**src/rtl/disp_pkg.sv**
```systemverilog
// ---------------------------------------------------------------------------
// disp_pkg : shared constants and types for the display scan multiplexer
// Revision : 1.0
// ---------------------------------------------------------------------------
`default_nettype none

package disp_pkg;

  localparam int NUM_DIGITS = 4;
  localparam int DIGIT_W    = 5;
  localparam logic [NUM_DIGITS-1:0] ANODE_OFF = 4'hF;

  typedef enum logic [0:0] {
    SHOW  = 1'b0,
    BLANK = 1'b1
  } state_e;

  // Tick counter width: wide enough for the longer of the two phases, at least 1 bit.
  function automatic int cnt_w(input int a, input int b);
    int m;
    m = (a > b) ? a : b;
    if (m < 2) m = 2;
    return $clog2(m);
  endfunction

endpackage

`default_nettype wire

```
**src/rtl/disp_if.sv**
```systemverilog
// ---------------------------------------------------------------------------
// disp_if : scan-mux control/data bundle (master = host side, slave = mux)
// Revision : 1.0
// ---------------------------------------------------------------------------
`default_nettype none

interface disp_if;
  import disp_pkg::*;

  logic                  en;
  logic                  load;
  logic [15:0]           value_in;
  logic [NUM_DIGITS-1:0] dp_in;
  logic [DIGIT_W-1:0]    digit_data;
  logic [NUM_DIGITS-1:0] anode;
  logic                  frame_done;
  logic                  pending;

  modport master (
    output en, load, value_in, dp_in,
    input  digit_data, anode, frame_done, pending
  );

  modport slave (
    input  en, load, value_in, dp_in,
    output digit_data, anode, frame_done, pending
  );

endinterface

`default_nettype wire

```
**src/rtl/disp_lzb_mask.sv**
```systemverilog
// ---------------------------------------------------------------------------
// disp_lzb_mask : marks leading-zero digits (above digit 0, dp clear) for blanking
// Revision : 1.0
// ---------------------------------------------------------------------------
`default_nettype none

module disp_lzb_mask
  import disp_pkg::*;
(
  input  logic [4*NUM_DIGITS-1:0] value_i,
  input  logic [NUM_DIGITS-1:0]   dp_i,
  output logic [NUM_DIGITS-1:0]   mask_o
);

  logic zero_above;

  // Walk from the most significant digit down; digit 0 is never masked.
  always_comb begin
    mask_o     = '0;
    zero_above = 1'b1;
    for (int i = NUM_DIGITS - 1; i > 0; i--) begin
      zero_above = zero_above & (value_i[4*i +: 4] == 4'h0);
      mask_o[i]  = zero_above & ~dp_i[i];
    end
  end

endmodule

`default_nettype wire

```
**src/rtl/disp_scan_mux.sv**
```systemverilog
// ---------------------------------------------------------------------------
// disp_scan_mux : 4-digit scan multiplexer with frame-synchronous double buffering
// Revision : 1.0   Optional: DISP_LZB_EN enables leading-zero blanking.
// ---------------------------------------------------------------------------
`default_nettype none

module disp_scan_mux
  import disp_pkg::*;
#(
  parameter int DIG_TICKS   = 50000,
  parameter int BLANK_TICKS = 500
) (
  input  logic  clk,
  input  logic  rst_n,
  disp_if.slave bus
);

  localparam int TW = cnt_w(DIG_TICKS, BLANK_TICKS);
  localparam int IW = $clog2(NUM_DIGITS);
  localparam logic [TW-1:0]         DIG_LAST   = TW'(DIG_TICKS - 1);
  localparam logic [TW-1:0]         BLANK_LAST = TW'(BLANK_TICKS - 1);
  localparam logic [IW-1:0]         IDX_LAST   = IW'(NUM_DIGITS - 1);
  localparam logic [NUM_DIGITS-1:0] ONE_HOT0   = NUM_DIGITS'(1);

  state_e                state_q, state_d;
  logic [IW-1:0]         idx_q, idx_d;
  logic [TW-1:0]         tick_q, tick_d;
  logic [15:0]           act_val_q, act_val_d, shd_val_q, shd_val_d;
  logic [NUM_DIGITS-1:0] act_dp_q, act_dp_d, shd_dp_q, shd_dp_d;
  logic                  pend_q, pend_d;
  logic                  en_q;
  logic [NUM_DIGITS-1:0] anode_q, anode_d;
  logic [DIGIT_W-1:0]    data_q, data_d;
  logic                  fdone_q, fdone_d;
  logic                  wrap, restart, commit;
  logic [15:0]           src_val;
  logic [NUM_DIGITS-1:0] src_dp;
  logic [NUM_DIGITS-1:0] blank_mask;

`ifdef DISP_LZB_EN
  disp_lzb_mask u_lzb (
    .value_i (act_val_q),
    .dp_i    (act_dp_q),
    .mask_o  (blank_mask)
  );
`else
  assign blank_mask = '0;
`endif

  always_ff @(posedge clk or negedge rst_n) begin
    if (!rst_n) begin
      state_q   <= SHOW;
      idx_q     <= '0;
      tick_q    <= '0;
      act_val_q <= '0;
      act_dp_q  <= '0;
      shd_val_q <= '0;
      shd_dp_q  <= '0;
      pend_q    <= 1'b0;
      en_q      <= 1'b0;
      anode_q   <= ANODE_OFF;
      data_q    <= '0;
      fdone_q   <= 1'b0;
    end else begin
      state_q   <= state_d;
      idx_q     <= idx_d;
      tick_q    <= tick_d;
      act_val_q <= act_val_d;
      act_dp_q  <= act_dp_d;
      shd_val_q <= shd_val_d;
      shd_dp_q  <= shd_dp_d;
      pend_q    <= pend_d;
      en_q      <= bus.en;
      anode_q   <= anode_d;
      data_q    <= data_d;
      fdone_q   <= fdone_d;
    end
  end

  always_comb begin
    state_d = state_q;
    idx_d   = idx_q;
    tick_d  = tick_q + TW'(1);
    wrap    = 1'b0;
    if (!bus.en) begin
      state_d = SHOW;
      idx_d   = '0;
      tick_d  = '0;
    end else begin
      case (state_q)
        SHOW: begin
          if (tick_q == DIG_LAST) begin
            tick_d = '0;
            if (BLANK_TICKS == 0) begin
              idx_d = idx_q + IW'(1);
              wrap  = (idx_q == IDX_LAST);
            end else begin
              state_d = BLANK;
            end
          end
        end
        BLANK: begin
          if (tick_q == BLANK_LAST) begin
            tick_d  = '0;
            state_d = SHOW;
            idx_d   = idx_q + IW'(1);
            wrap    = (idx_q == IDX_LAST);
          end
        end
        default: state_d = SHOW;
      endcase
    end
  end

  // The first enabled cycle after a dark period acts as a frame boundary too.
  assign restart = bus.en & ~en_q;
  assign commit  = wrap | restart;

  always_comb begin
    act_val_d = act_val_q;
    act_dp_d  = act_dp_q;
    shd_val_d = shd_val_q;
    shd_dp_d  = shd_dp_q;
    pend_d    = pend_q;
    if (commit) begin
      pend_d = 1'b0;
      if (bus.load) begin
        act_val_d = bus.value_in;
        act_dp_d  = bus.dp_in;
      end else if (pend_q) begin
        act_val_d = shd_val_q;
        act_dp_d  = shd_dp_q;
      end
    end else if (bus.load) begin
      shd_val_d = bus.value_in;
      shd_dp_d  = bus.dp_in;
      pend_d    = 1'b1;
    end
  end

  // On restart the freshly committed value must already reach digit 0.
  assign src_val = restart ? act_val_d : act_val_q;
  assign src_dp  = restart ? act_dp_d  : act_dp_q;

  always_comb begin
    anode_d = ANODE_OFF;
    data_d  = data_q;
    fdone_d = wrap;
    if (bus.en && state_q == SHOW) begin
      if (!blank_mask[idx_q]) anode_d = ~(ONE_HOT0 << idx_q);
      data_d = {src_dp[idx_q], src_val[{idx_q, 2'b00} +: 4]};
    end
  end

  assign bus.anode      = anode_q;
  assign bus.digit_data = data_q;
  assign bus.frame_done = fdone_q;
  assign bus.pending    = pend_q;

endmodule

`default_nettype wire

```
**src/flat_wrapper.sv**
```systemverilog
// flat-port wrapper written by rule: the top's interface ports become plain ports
module disp_scan_mux_flat import disp_pkg::*;
#(
  parameter int DIG_TICKS   = 50000,
  parameter int BLANK_TICKS = 500
)
  (clk, rst_n, bus_en, bus_load, bus_value_in, bus_dp_in, bus_digit_data, bus_anode, bus_frame_done, bus_pending);
  disp_if bus_i ();
  input  logic clk;
  input  logic rst_n;
  input wire logic [$bits(bus_i.en)-1:0] bus_en;
  input wire logic [$bits(bus_i.load)-1:0] bus_load;
  input wire logic [$bits(bus_i.value_in)-1:0] bus_value_in;
  input wire logic [$bits(bus_i.dp_in)-1:0] bus_dp_in;
  output wire logic [$bits(bus_i.digit_data)-1:0] bus_digit_data;
  output wire logic [$bits(bus_i.anode)-1:0] bus_anode;
  output wire logic [$bits(bus_i.frame_done)-1:0] bus_frame_done;
  output wire logic [$bits(bus_i.pending)-1:0] bus_pending;
  assign bus_i.en = bus_en;
  assign bus_i.load = bus_load;
  assign bus_i.value_in = bus_value_in;
  assign bus_i.dp_in = bus_dp_in;
  assign bus_digit_data = bus_i.digit_data;
  assign bus_anode = bus_i.anode;
  assign bus_frame_done = bus_i.frame_done;
  assign bus_pending = bus_i.pending;
  disp_scan_mux #(.DIG_TICKS(DIG_TICKS), .BLANK_TICKS(BLANK_TICKS)) u_core (.clk(clk), .rst_n(rst_n), .bus(bus_i));
endmodule
```
**config.mk**
```make
export PLATFORM = asap7
export DESIGN_NAME = disp_scan_mux_flat
export DESIGN_NICKNAME = d
export VERILOG_FILES = /design/src/rtl/disp_pkg.sv /design/src/rtl/disp_if.sv /design/src/rtl/disp_lzb_mask.sv /design/src/rtl/disp_scan_mux.sv /design/src/flat_wrapper.sv
export SDC_FILE = /design/constraint.sdc
export NUM_CORES = 1
export LEC_CHECK = 0
export ABC_AREA = 0
export BUFFER_PORTS_ARGS = -buffer_cell BUFx4_ASAP7_75t_R
export CORE_ASPECT_RATIO = 0.6
export CORE_MARGIN = 1.5
export CORE_UTILIZATION = 44
export CORNER = WC
export CTS_CLUSTER_DIAMETER = 25
export DETAILED_ROUTE_END_ITERATION = 10
export MAX_ROUTING_LAYER = M5
export PLACE_DENSITY_LB_ADDON = 0.15
export SYNTH_ARGS = -nofsm -noshare
export SYNTH_HDL_FRONTEND = slang
export SYNTH_SLANG_ARGS = --single-unit
```
**constraint.sdc**
```tcl
# times in ps, capacitances in fF
create_clock -name clk -period 850 [get_ports clk]
set_input_delay 42.5 -clock clk [delete_from_list [all_inputs] [get_ports clk]]
set_output_delay 42.5 -clock clk [all_outputs]
set_load 5 [all_outputs]
```
==> results.toml, run 1 <==
[placed_design]
placedInstanceArea_sq_um = 66.4
pre_cts_slack_ps = 290
port_buffers = 34
hpwl_um = 893
place_congestion = 0.622

[detailed_routing]
num_vias = 4342
wire_per_inst_um = 2.25
drt-total-wl_um = 1330
firstDrtPassIters = 3
drc = 0
drtAntennaViolNets = 0
vias_per_cell = 7.37
drtIter0Drc = 117

[synthesis]
synthFlopType = "DFFASRHQNx1"
yosysMostFrequentCell = "DFFASRHQNx1"
synth_warnings = 1
synthTopCellsByCount = "DFFASRHQNx1, NAND2x1, INVx1"
synth.ff_latch_count = 71
syn_area_sq_um = 60.7
synth-async-reset-ratio = 1.00
synth_top_area_cell = "DFFASRHQNx1"
syn_area_per_cell_sq_um = 0.141
synthCells = 432
synth_top_area_frac = 0.443
yosysSeqAreaShare = 0.443
synth_cell_type_count = 35
synth_area_leaders = "DFFASRHQNx1, NAND2x1, AO21x1"

[sta]
min_period_ps = 570
fin_skew_ps = 5.63
finalHoldViolations = 0
relSlewSlack = 0.226
rsz0062_at_grt = "no"
worstMarginPinSlew_ps = 248
max_freq_mhz = 1750
post-route-period-util = 0.671
timing.hold.ws_ps = 8.35
tns_ps = 0
finalSetupViolations = 0
timing.final.ws_setup_ps = 280
drv_slew = 0

[critical_path]
slowest_delay_ps = 116
endpoint_kind = "flip-flop"
reg2regPathDepth = 5
critical_path_class = "flip-flop to flip-flop"
startpoint_type = "flip-flop"
critical_path_arrival_ps = 633
crit_cells = 5
cp_num_buf_inv = 0
cpMaxStageDelayCell = "DFFASRHQNx1"
path_cells = "OR4x2 > OR4x1 > OR4x2 > NAND2x2 > AO32x1"
cp_top_family = "simple AND/OR/NAND/NOR gates"
critPathRequiredTime_ps = 913
cp_max_fo = 20
path_common_cell = "OR4x2"

[grt]
track_usage = 0.0969
grt_pass1_wl_um = 2060
overflow = 0
grt_max_degree = 54
grt_pass1_vias = 3922

[finish]
ff_latch_area_sq_um = 26.9
area_growth_pct = 12.6
layout-drive-gt1-share = 0.300
final_area_sq_um = 68.3
insertedDiodeCount = 0
nNetsFinal = 542
n_fill_cell = 691
multi_input_area_sq_um = 28.8

[floorplanning]
die-area_sq_um = 220
initial_core_util = 0.451
die_x_um = 18.2
core_sq_um = 135
die_h_um = 12.1
row_count = 33
pin_count = 35

[clocking]
root_buffer = "BUFx4"
insertion_delay_ps = 92
clockBufferDepth = 2
postCtsSetupRepairBufs = 0
numCtsBuffers = 9
cts_sinks = 71
clk_pin_slew_ps = 34
cts_tree = "built"
htree_levels = 3

[pwr]
ir_drop_uv = 734
power_density_nw_per_um2 = 2500
leakagePower_nw = 634
p_total_w = 0.000171

[worst_hold_path]
hold_depth = 2
hold_path_class = "input port to flip-flop"

[status]
status = "finished clean"

[flow_run]
drv_cap = 0
[final cells by class]
type	count	share of cell area
flip-flops and latches	71	0.394
clock buffers	14	0.0237
multi-input cells	281	0.421
clock inverters	2	0.00213
repair buffers	40	0.0576
inverters	44	0.0282
well taps	66	0.0282
tie cells	71	0.0454
[per-stage QoR]
stage / utilization / cells
floorplan: - / 502
global placement: 0.493 / 570
detailed placement: 0.493 / 570
CTS: 0.507 / 589
global route: 0.507 / 589
finish: 0.507 / 589
[final timing paths]
check                                    from                    to  slack [ps]
min                                    bus_en           u_core.en_q           8
max in group asynchronous               rst_n  u_core.shd_val_q[12]         672
min reg2reg                u_core.act_dp_q[0]    u_core.act_dp_q[0]          91
min in group asynchronous               rst_n      u_core.tick_q[1]          10
max                          u_core.tick_q[5]    u_core.shd_dp_q[3]         280
max reg2reg                  u_core.tick_q[5]    u_core.shd_dp_q[3]         280
[layout by cell type (no fill, tap or decap), types with 15 or more instances in the layout]
cell         Yosys  layout
TIEHIx1          1      71
AO21x1          43      43
OA211x2         29      29
NAND2x1         55      55
AND2x2          17      17
OA22x2          23      23
INVx1           44      44
BUFx4            0      43
OR3x1           15      15
AND3x1          31      31
DFFASRHQNx1     71      71
[logic make-up (layout without fill, tap and decap cells)]
logic type,after synthesis,count (layout),synth area share
buffers and inverters,79,100,0.0821
flip-flops,71,71,0.443
XOR/XNOR,4,4,0.0106
AO/OA/AOI/OAI,125,125,0.234
AND/OR/NAND/NOR,152,152,0.230
other,1,71,0.000720
[layer usage]
| layer | part of all wire | track usage | up-vias | wire length (um) |
|---|---|---|---|---|
| M3 | 0.43 | 0.125 | 291 | 567 |
| M1 | - | - | 1599 | - |
| M4 | 0.11 | 0.0276 | 22 | 145 |
| M2 | 0.44 | 0.200 | 2430 | 589 |
| M6 | 0 | - | 0 | 0 |
| M7 | 0 | - | - | 0 |
| M5 | 0.018 | 0.0146 | 0 | 24 |
[report_power, final]
| part | switching [W] | internal, W | total (W) |
|---|---|---|---|
| combinational | 0.0000217 | 0.0000213 | 0.0000434 |
| sequential | 0.00000456 | 0.0000688 | 0.0000736 |
| clock | 0.0000267 | 0.0000274 | 0.0000542 |
| total | 0.0000530 | 0.000118 | 0.000171 |
[what timing repair did]
action,in CTS,in global routing
hold buffers,3,0
hold endpoints to repair,50,0
gates resized for setup,0,0
[flip-flops by register name, summed over array words and instances, names as in the netlist, 2 cells and up]
signal	flops
u_core.act_val_q	16
u_core.shd_dp_q	4
u_core.shd_val_q	16
u_core.act_dp_q	4
u_core.bus.anode	4
u_core.tick_q	16
u_core.bus.digit_data	5
u_core.idx_q	2
(Power assumes the default switching activity.)
==> run 2: changes to the inputs <==
Clock period 850 ps to 535 ps, I/O delays scaled along.
==> run 2 against run 1 <==
Setup slack worse by 260 ps; sequential power rose by 59%; register-to-register slack worse by 260 ps; global-route usage up 0.093 points; worst hold slack better by 1.5 ps; critical endpoint is now u_core.shd_val_q[3]; largest cell class unchanged; highest routed layer unchanged.
==> results.toml, run 2 (synthesized netlist as in run 1, its figures left out) <==
[critical_path]
cp_top_family = "simple AND/OR/NAND/NOR gates"
reg2regPathDepth = 5
critPathRequiredTime_ps = 597
path_cells = "OR4x2 > OR4x1 > OR4x2 > NAND2x2 > AO32x1"
reg2reg_from = "u_core.tick_q[4]"
startpoint_type = "flip-flop"
endpoint_kind = "flip-flop"
critical_path_class = "flip-flop to flip-flop"
cp_num_buf_inv = 0
rrSetupSlack_ps = 18
cp_max_fo = 20
critical_path_arrival_ps = 579
cpMaxStageDelayCell = "DFFASRHQNx1"
crit_cells = 5
slowest_delay_ps = 116
path_common_cell = "OR4x2"
reg2reg_to = "u_core.shd_val_q[3]"

[sta]
finalSetupViolations = 0
finalHoldViolations = 0
post-route-period-util = 0.967
tns_ps = 0
relSlewSlack = 0.355
timing.final.ws_setup_ps = 17.7
max_freq_mhz = 1930
min_period_ps = 517
fin_skew_ps = 5.36
drv_slew = 0
rsz0062_at_grt = "no"
worstMarginPinSlew_ps = 206

[pwr]
power_density_nw_per_um2 = 3860
leakagePower_nw = 673
ir_drop_uv = 1210

[finish]
layout.cells.non_filler = 619
layout-drive-gt1-share = 0.338
insertedDiodeCount = 0
top_regs = "u_core.act_val_q x16, u_core.shd_val_q x16, u_core.tick_q x16"
mostFrequentLayoutCells = "DFFASRHQNx1, TIEHIx1, NAND2x1"
nNetsFinal = 573
area_growth_pct = 16.4

[detailed_routing]
drt-total-wl_um = 1360
drtAntennaViolNets = 0
drtIter0Drc = 160
vias_per_cell = 7.33
wire_per_inst_um = 2.19
drc = 0
firstDrtPassIters = 4
num_vias = 4536

[clocking]
htree_levels = 3
numCtsBuffers = 9
cts_tree = "built"
root_buffer = "BUFx4"
cts_sinks = 71
postCtsSetupRepairBufs = 0
insertion_delay_ps = 91
cts_hold_buf = 22
clockBufferDepth = 2
clk_pin_slew_ps = 33

[placed_design]
place_congestion = 0.615
pre_cts_slack_ps = 26.2
dp.cells = 582
hpwl_um = 902
port_buffers = 34

[flow_run]
drv_cap = 0

[floorplanning]
die-area_sq_um = 220
core_sq_um = 135
pin_count = 35
initial_core_util = 0.451
die_h_um = 12.1
row_count = 33
die_x_um = 18.2

[grt]
grt_max_degree = 42
grt_pass1_wl_um = 2110
overflow = 0
grt_pass1_vias = 4064
track_usage = 0.0978

[worst_hold_path]
min_to = "u_core.act_dp_q[0]"
hold_depth = 4
hold_path_class = "input port to flip-flop"
hold_start = "bus_dp_in[0]"

[status]
status = "finished clean"
[run 2: cell types whose count changed in the layout (fill, tap and decap cells not counted), sizes merged]
| cell | change |
|---|---|
| BUF | +30 |
[run 2: power by group]
group          switching, W  internal, W  leakage, nW
combinational     0.0000354    0.0000354          477
sequential       0.00000730     0.000109          167
clock             0.0000427    0.0000423         29.1
total             0.0000854     0.000187          673
[run 2: metrics by stage]
stage / total power (W) / area [sq um] / utilization / hold slack, ps
final: 0.000273 / 70.7 / 0.525 / 9.81
after global routing: 0.000283 / 70.7 / 0.525 / 5.84
after CTS: 0.000274 / 70.7 / 0.525 / 5.28
after detailed placement: 0.000188 / 67.3 / 0.499 / 67.1
after global placement: 0.000187 / 67.3 / 0.499 / 66.8
after floorplan: 0.000176 / 63.8 / - / -16.1
[run 2: worst max-delay path by stage]
stage                          start                   to
floorplan           u_core.tick_q[5]   u_core.shd_dp_q[0]
global placement    u_core.tick_q[4]  u_core.shd_val_q[3]
detailed placement  u_core.tick_q[4]  u_core.shd_val_q[3]
CTS                 u_core.tick_q[4]  u_core.shd_val_q[3]
global route        u_core.tick_q[4]  u_core.shd_val_q[3]
finish              u_core.tick_q[4]  u_core.shd_val_q[3]
[run 2: layer usage]
metal,track usage,part of all wire,wire length [um]
M7,-,0,0
M6,-,0,0
M5,0.0153,0.018,25
M4,0.0256,0.11,145
M3,0.128,0.43,578
M2,0.202,0.45,606
[run 2: area by class of cell]
| type | count | area (sq um) |
|---|---|---|
| fill | 730 | 64.0 |
| timing repair buffer | 71 | 6.33 |
| tie | 71 | 3.11 |
| multi-input combinational | 281 | 28.8 |
| tap | 66 | 1.92 |
| clock inverter | 2 | 0.160 |
| inverter | 44 | 1.92 |
| clock buffer | 13 | 1.55 |
| sequential | 71 | 26.9 |
[run 2: worst register-to-register path: cells and delay by family, from the launching register on]
kind	cells	stage delay (ps)
simple gates	4	310
flops	1	116
compound gates	1	63
==> run 3: changes to the inputs <==
Settings changed: RECOVER_POWER set to 50.
==> run 3 against run 2 <==
Die area did not move; register-to-register slack gained 2 ps; via count up 0.22%; routed wire length fell by 0.22%; total power about the same; maximum frequency rose by 0.34%; critical path type unchanged; largest cell class unchanged; largest power group unchanged.
==> results.toml, run 3 (synthesized netlist as in run 1, its figures left out) <==
[status]
status = "finished clean"

[clocking]
cts_sinks = 71
postCtsSetupRepairBufs = 0
numCtsBuffers = 9
cts_hold_buf = 22
insertion_delay_ps = 91
cts_tree = "built"
clk_pin_slew_ps = 34
htree_levels = 3
root_buffer = "BUFx4"
clockBufferDepth = 2

[detailed_routing]
firstDrtPassIters = 4
drtAntennaViolNets = 0
num_vias = 4546
drc = 0
drtIter0Drc = 142
drt-total-wl_um = 1350
wire_per_inst_um = 2.19
vias_per_cell = 7.34

[finish]
mostFrequentLayoutCells = "DFFASRHQNx1, TIEHIx1, NAND2x1"
multi_input_area_sq_um = 28.8
top_regs = "u_core.act_val_q x16, u_core.shd_val_q x16, u_core.tick_q x16"
area_growth_pct = 16.2
nNetsFinal = 573
layout-drive-gt1-share = 0.338
ff_latch_area_sq_um = 26.9
insertedDiodeCount = 0
n_fill_cell = 727

[floorplanning]
pin_count = 35
die-area_sq_um = 220
die_h_um = 12.1
initial_core_util = 0.451
core_sq_um = 135
die_x_um = 18.2
row_count = 33

[critical_path]
critPathRequiredTime_ps = 597
critical_path_arrival_ps = 578
endpoint = "u_core.shd_val_q[3]"
reg2reg_from = "u_core.tick_q[4]"
reg2regPathDepth = 5
critical_path_class = "flip-flop to flip-flop"
endpoint_kind = "flip-flop"
reg2reg_to = "u_core.shd_val_q[3]"
cp_max_fo = 20
rrSetupSlack_ps = 19
crit_start = "u_core.tick_q[4]"
startpoint_type = "flip-flop"

[grt]
overflow = 0
grt_pass1_vias = 4064
track_usage = 0.0978
grt_max_degree = 42
grt_pass1_wl_um = 2110

[sta]
drv_slew = 0
max_freq_mhz = 1940
finalHoldViolations = 0
tns_ps = 0
finalSetupViolations = 0
rsz0062_at_grt = "no"
timing.hold.ws_ps = 9.94
timing.final.ws_setup_ps = 19.5
fin_skew_ps = 5.36
worstMarginPinSlew_ps = 304
min_period_ps = 516
post-route-period-util = 0.964
relSlewSlack = 0.0510

[placed_design]
pre_cts_slack_ps = 26.2
place_congestion = 0.615
port_buffers = 34
hpwl_um = 902

[pwr]
ir_drop_uv = 1210
power_density_nw_per_um2 = 3870
leakagePower_nw = 669

[worst_hold_path]
hold_path_class = "input port to flip-flop"

[flow_run]
drv_cap = 0
-- run 3: metrics by stage --
step | utilization | power [W] | std cells | area [sq um]
CTS | 0.525 | 0.000274 | 619 | 70.7
floorplan | - | 0.000176 | 502 | 63.8
finish | 0.523 | 0.000273 | 619 | 70.5
detailed placement | 0.499 | 0.000188 | 582 | 67.3
global route | 0.523 | 0.000282 | 619 | 70.5
global placement | 0.499 | 0.000187 | 582 | 67.3
-- run 3: routing by layer --
layer | wire length [um] | up-vias | part of all wire | GRT usage
M1 | - | 1660 | - | -
M2 | 603 | 2570 | 0.45 | 0.202
M3 | 573 | 291 | 0.42 | 0.128
M4 | 150 | 25 | 0.11 | 0.0256
M5 | 26 | 0 | 0.019 | 0.0153
M6 | 0 | 0 | 0 | -
M7 | 0 | - | 0 | -
-- run 3: critical path, stage by stage (launching register included) --
cell	delay (ps)
DFFASRHQNx1	116
OR4x2	94
OR4x1	69
OR4x2	77
NAND2x2	67
AO32x1	61
-- run 3: area by class of cell --
class	instances	share of cell area
multi-input cells	281	0.408
clock buffers	13	0.0219
well taps	66	0.0273
tie cells	71	0.0440
repair buffers	71	0.0877
inverters	44	0.0273
clock inverters	2	0.00227
flip-flops and latches	71	0.382
-- run 3: how the worst min path moves through the flow --
stage                 start  slack [ps]                  end  depth (start not counted)
2_1_floorplan         rst_n         -16  u_core.bus.anode[0]                          0
3_3_place_gp         bus_en          67          u_core.en_q                          1
3_5_place_dp         bus_en          67          u_core.en_q                          1
4_1_cts        bus_dp_in[0]           5   u_core.act_dp_q[0]                          4
5_1_grt        bus_dp_in[0]           6   u_core.act_dp_q[0]                          4
6_report       bus_dp_in[0]          10   u_core.act_dp_q[0]                          4
-- run 3: report_power, final --
group | switching, W | total, W | internal (W)
logic | 0.0000353 | 0.0000709 | 0.0000351
clock network | 0.0000431 | 0.0000854 | 0.0000423
registers | 0.00000731 | 0.000117 | 0.000109
total | 0.0000857 | 0.000273 | 0.000187
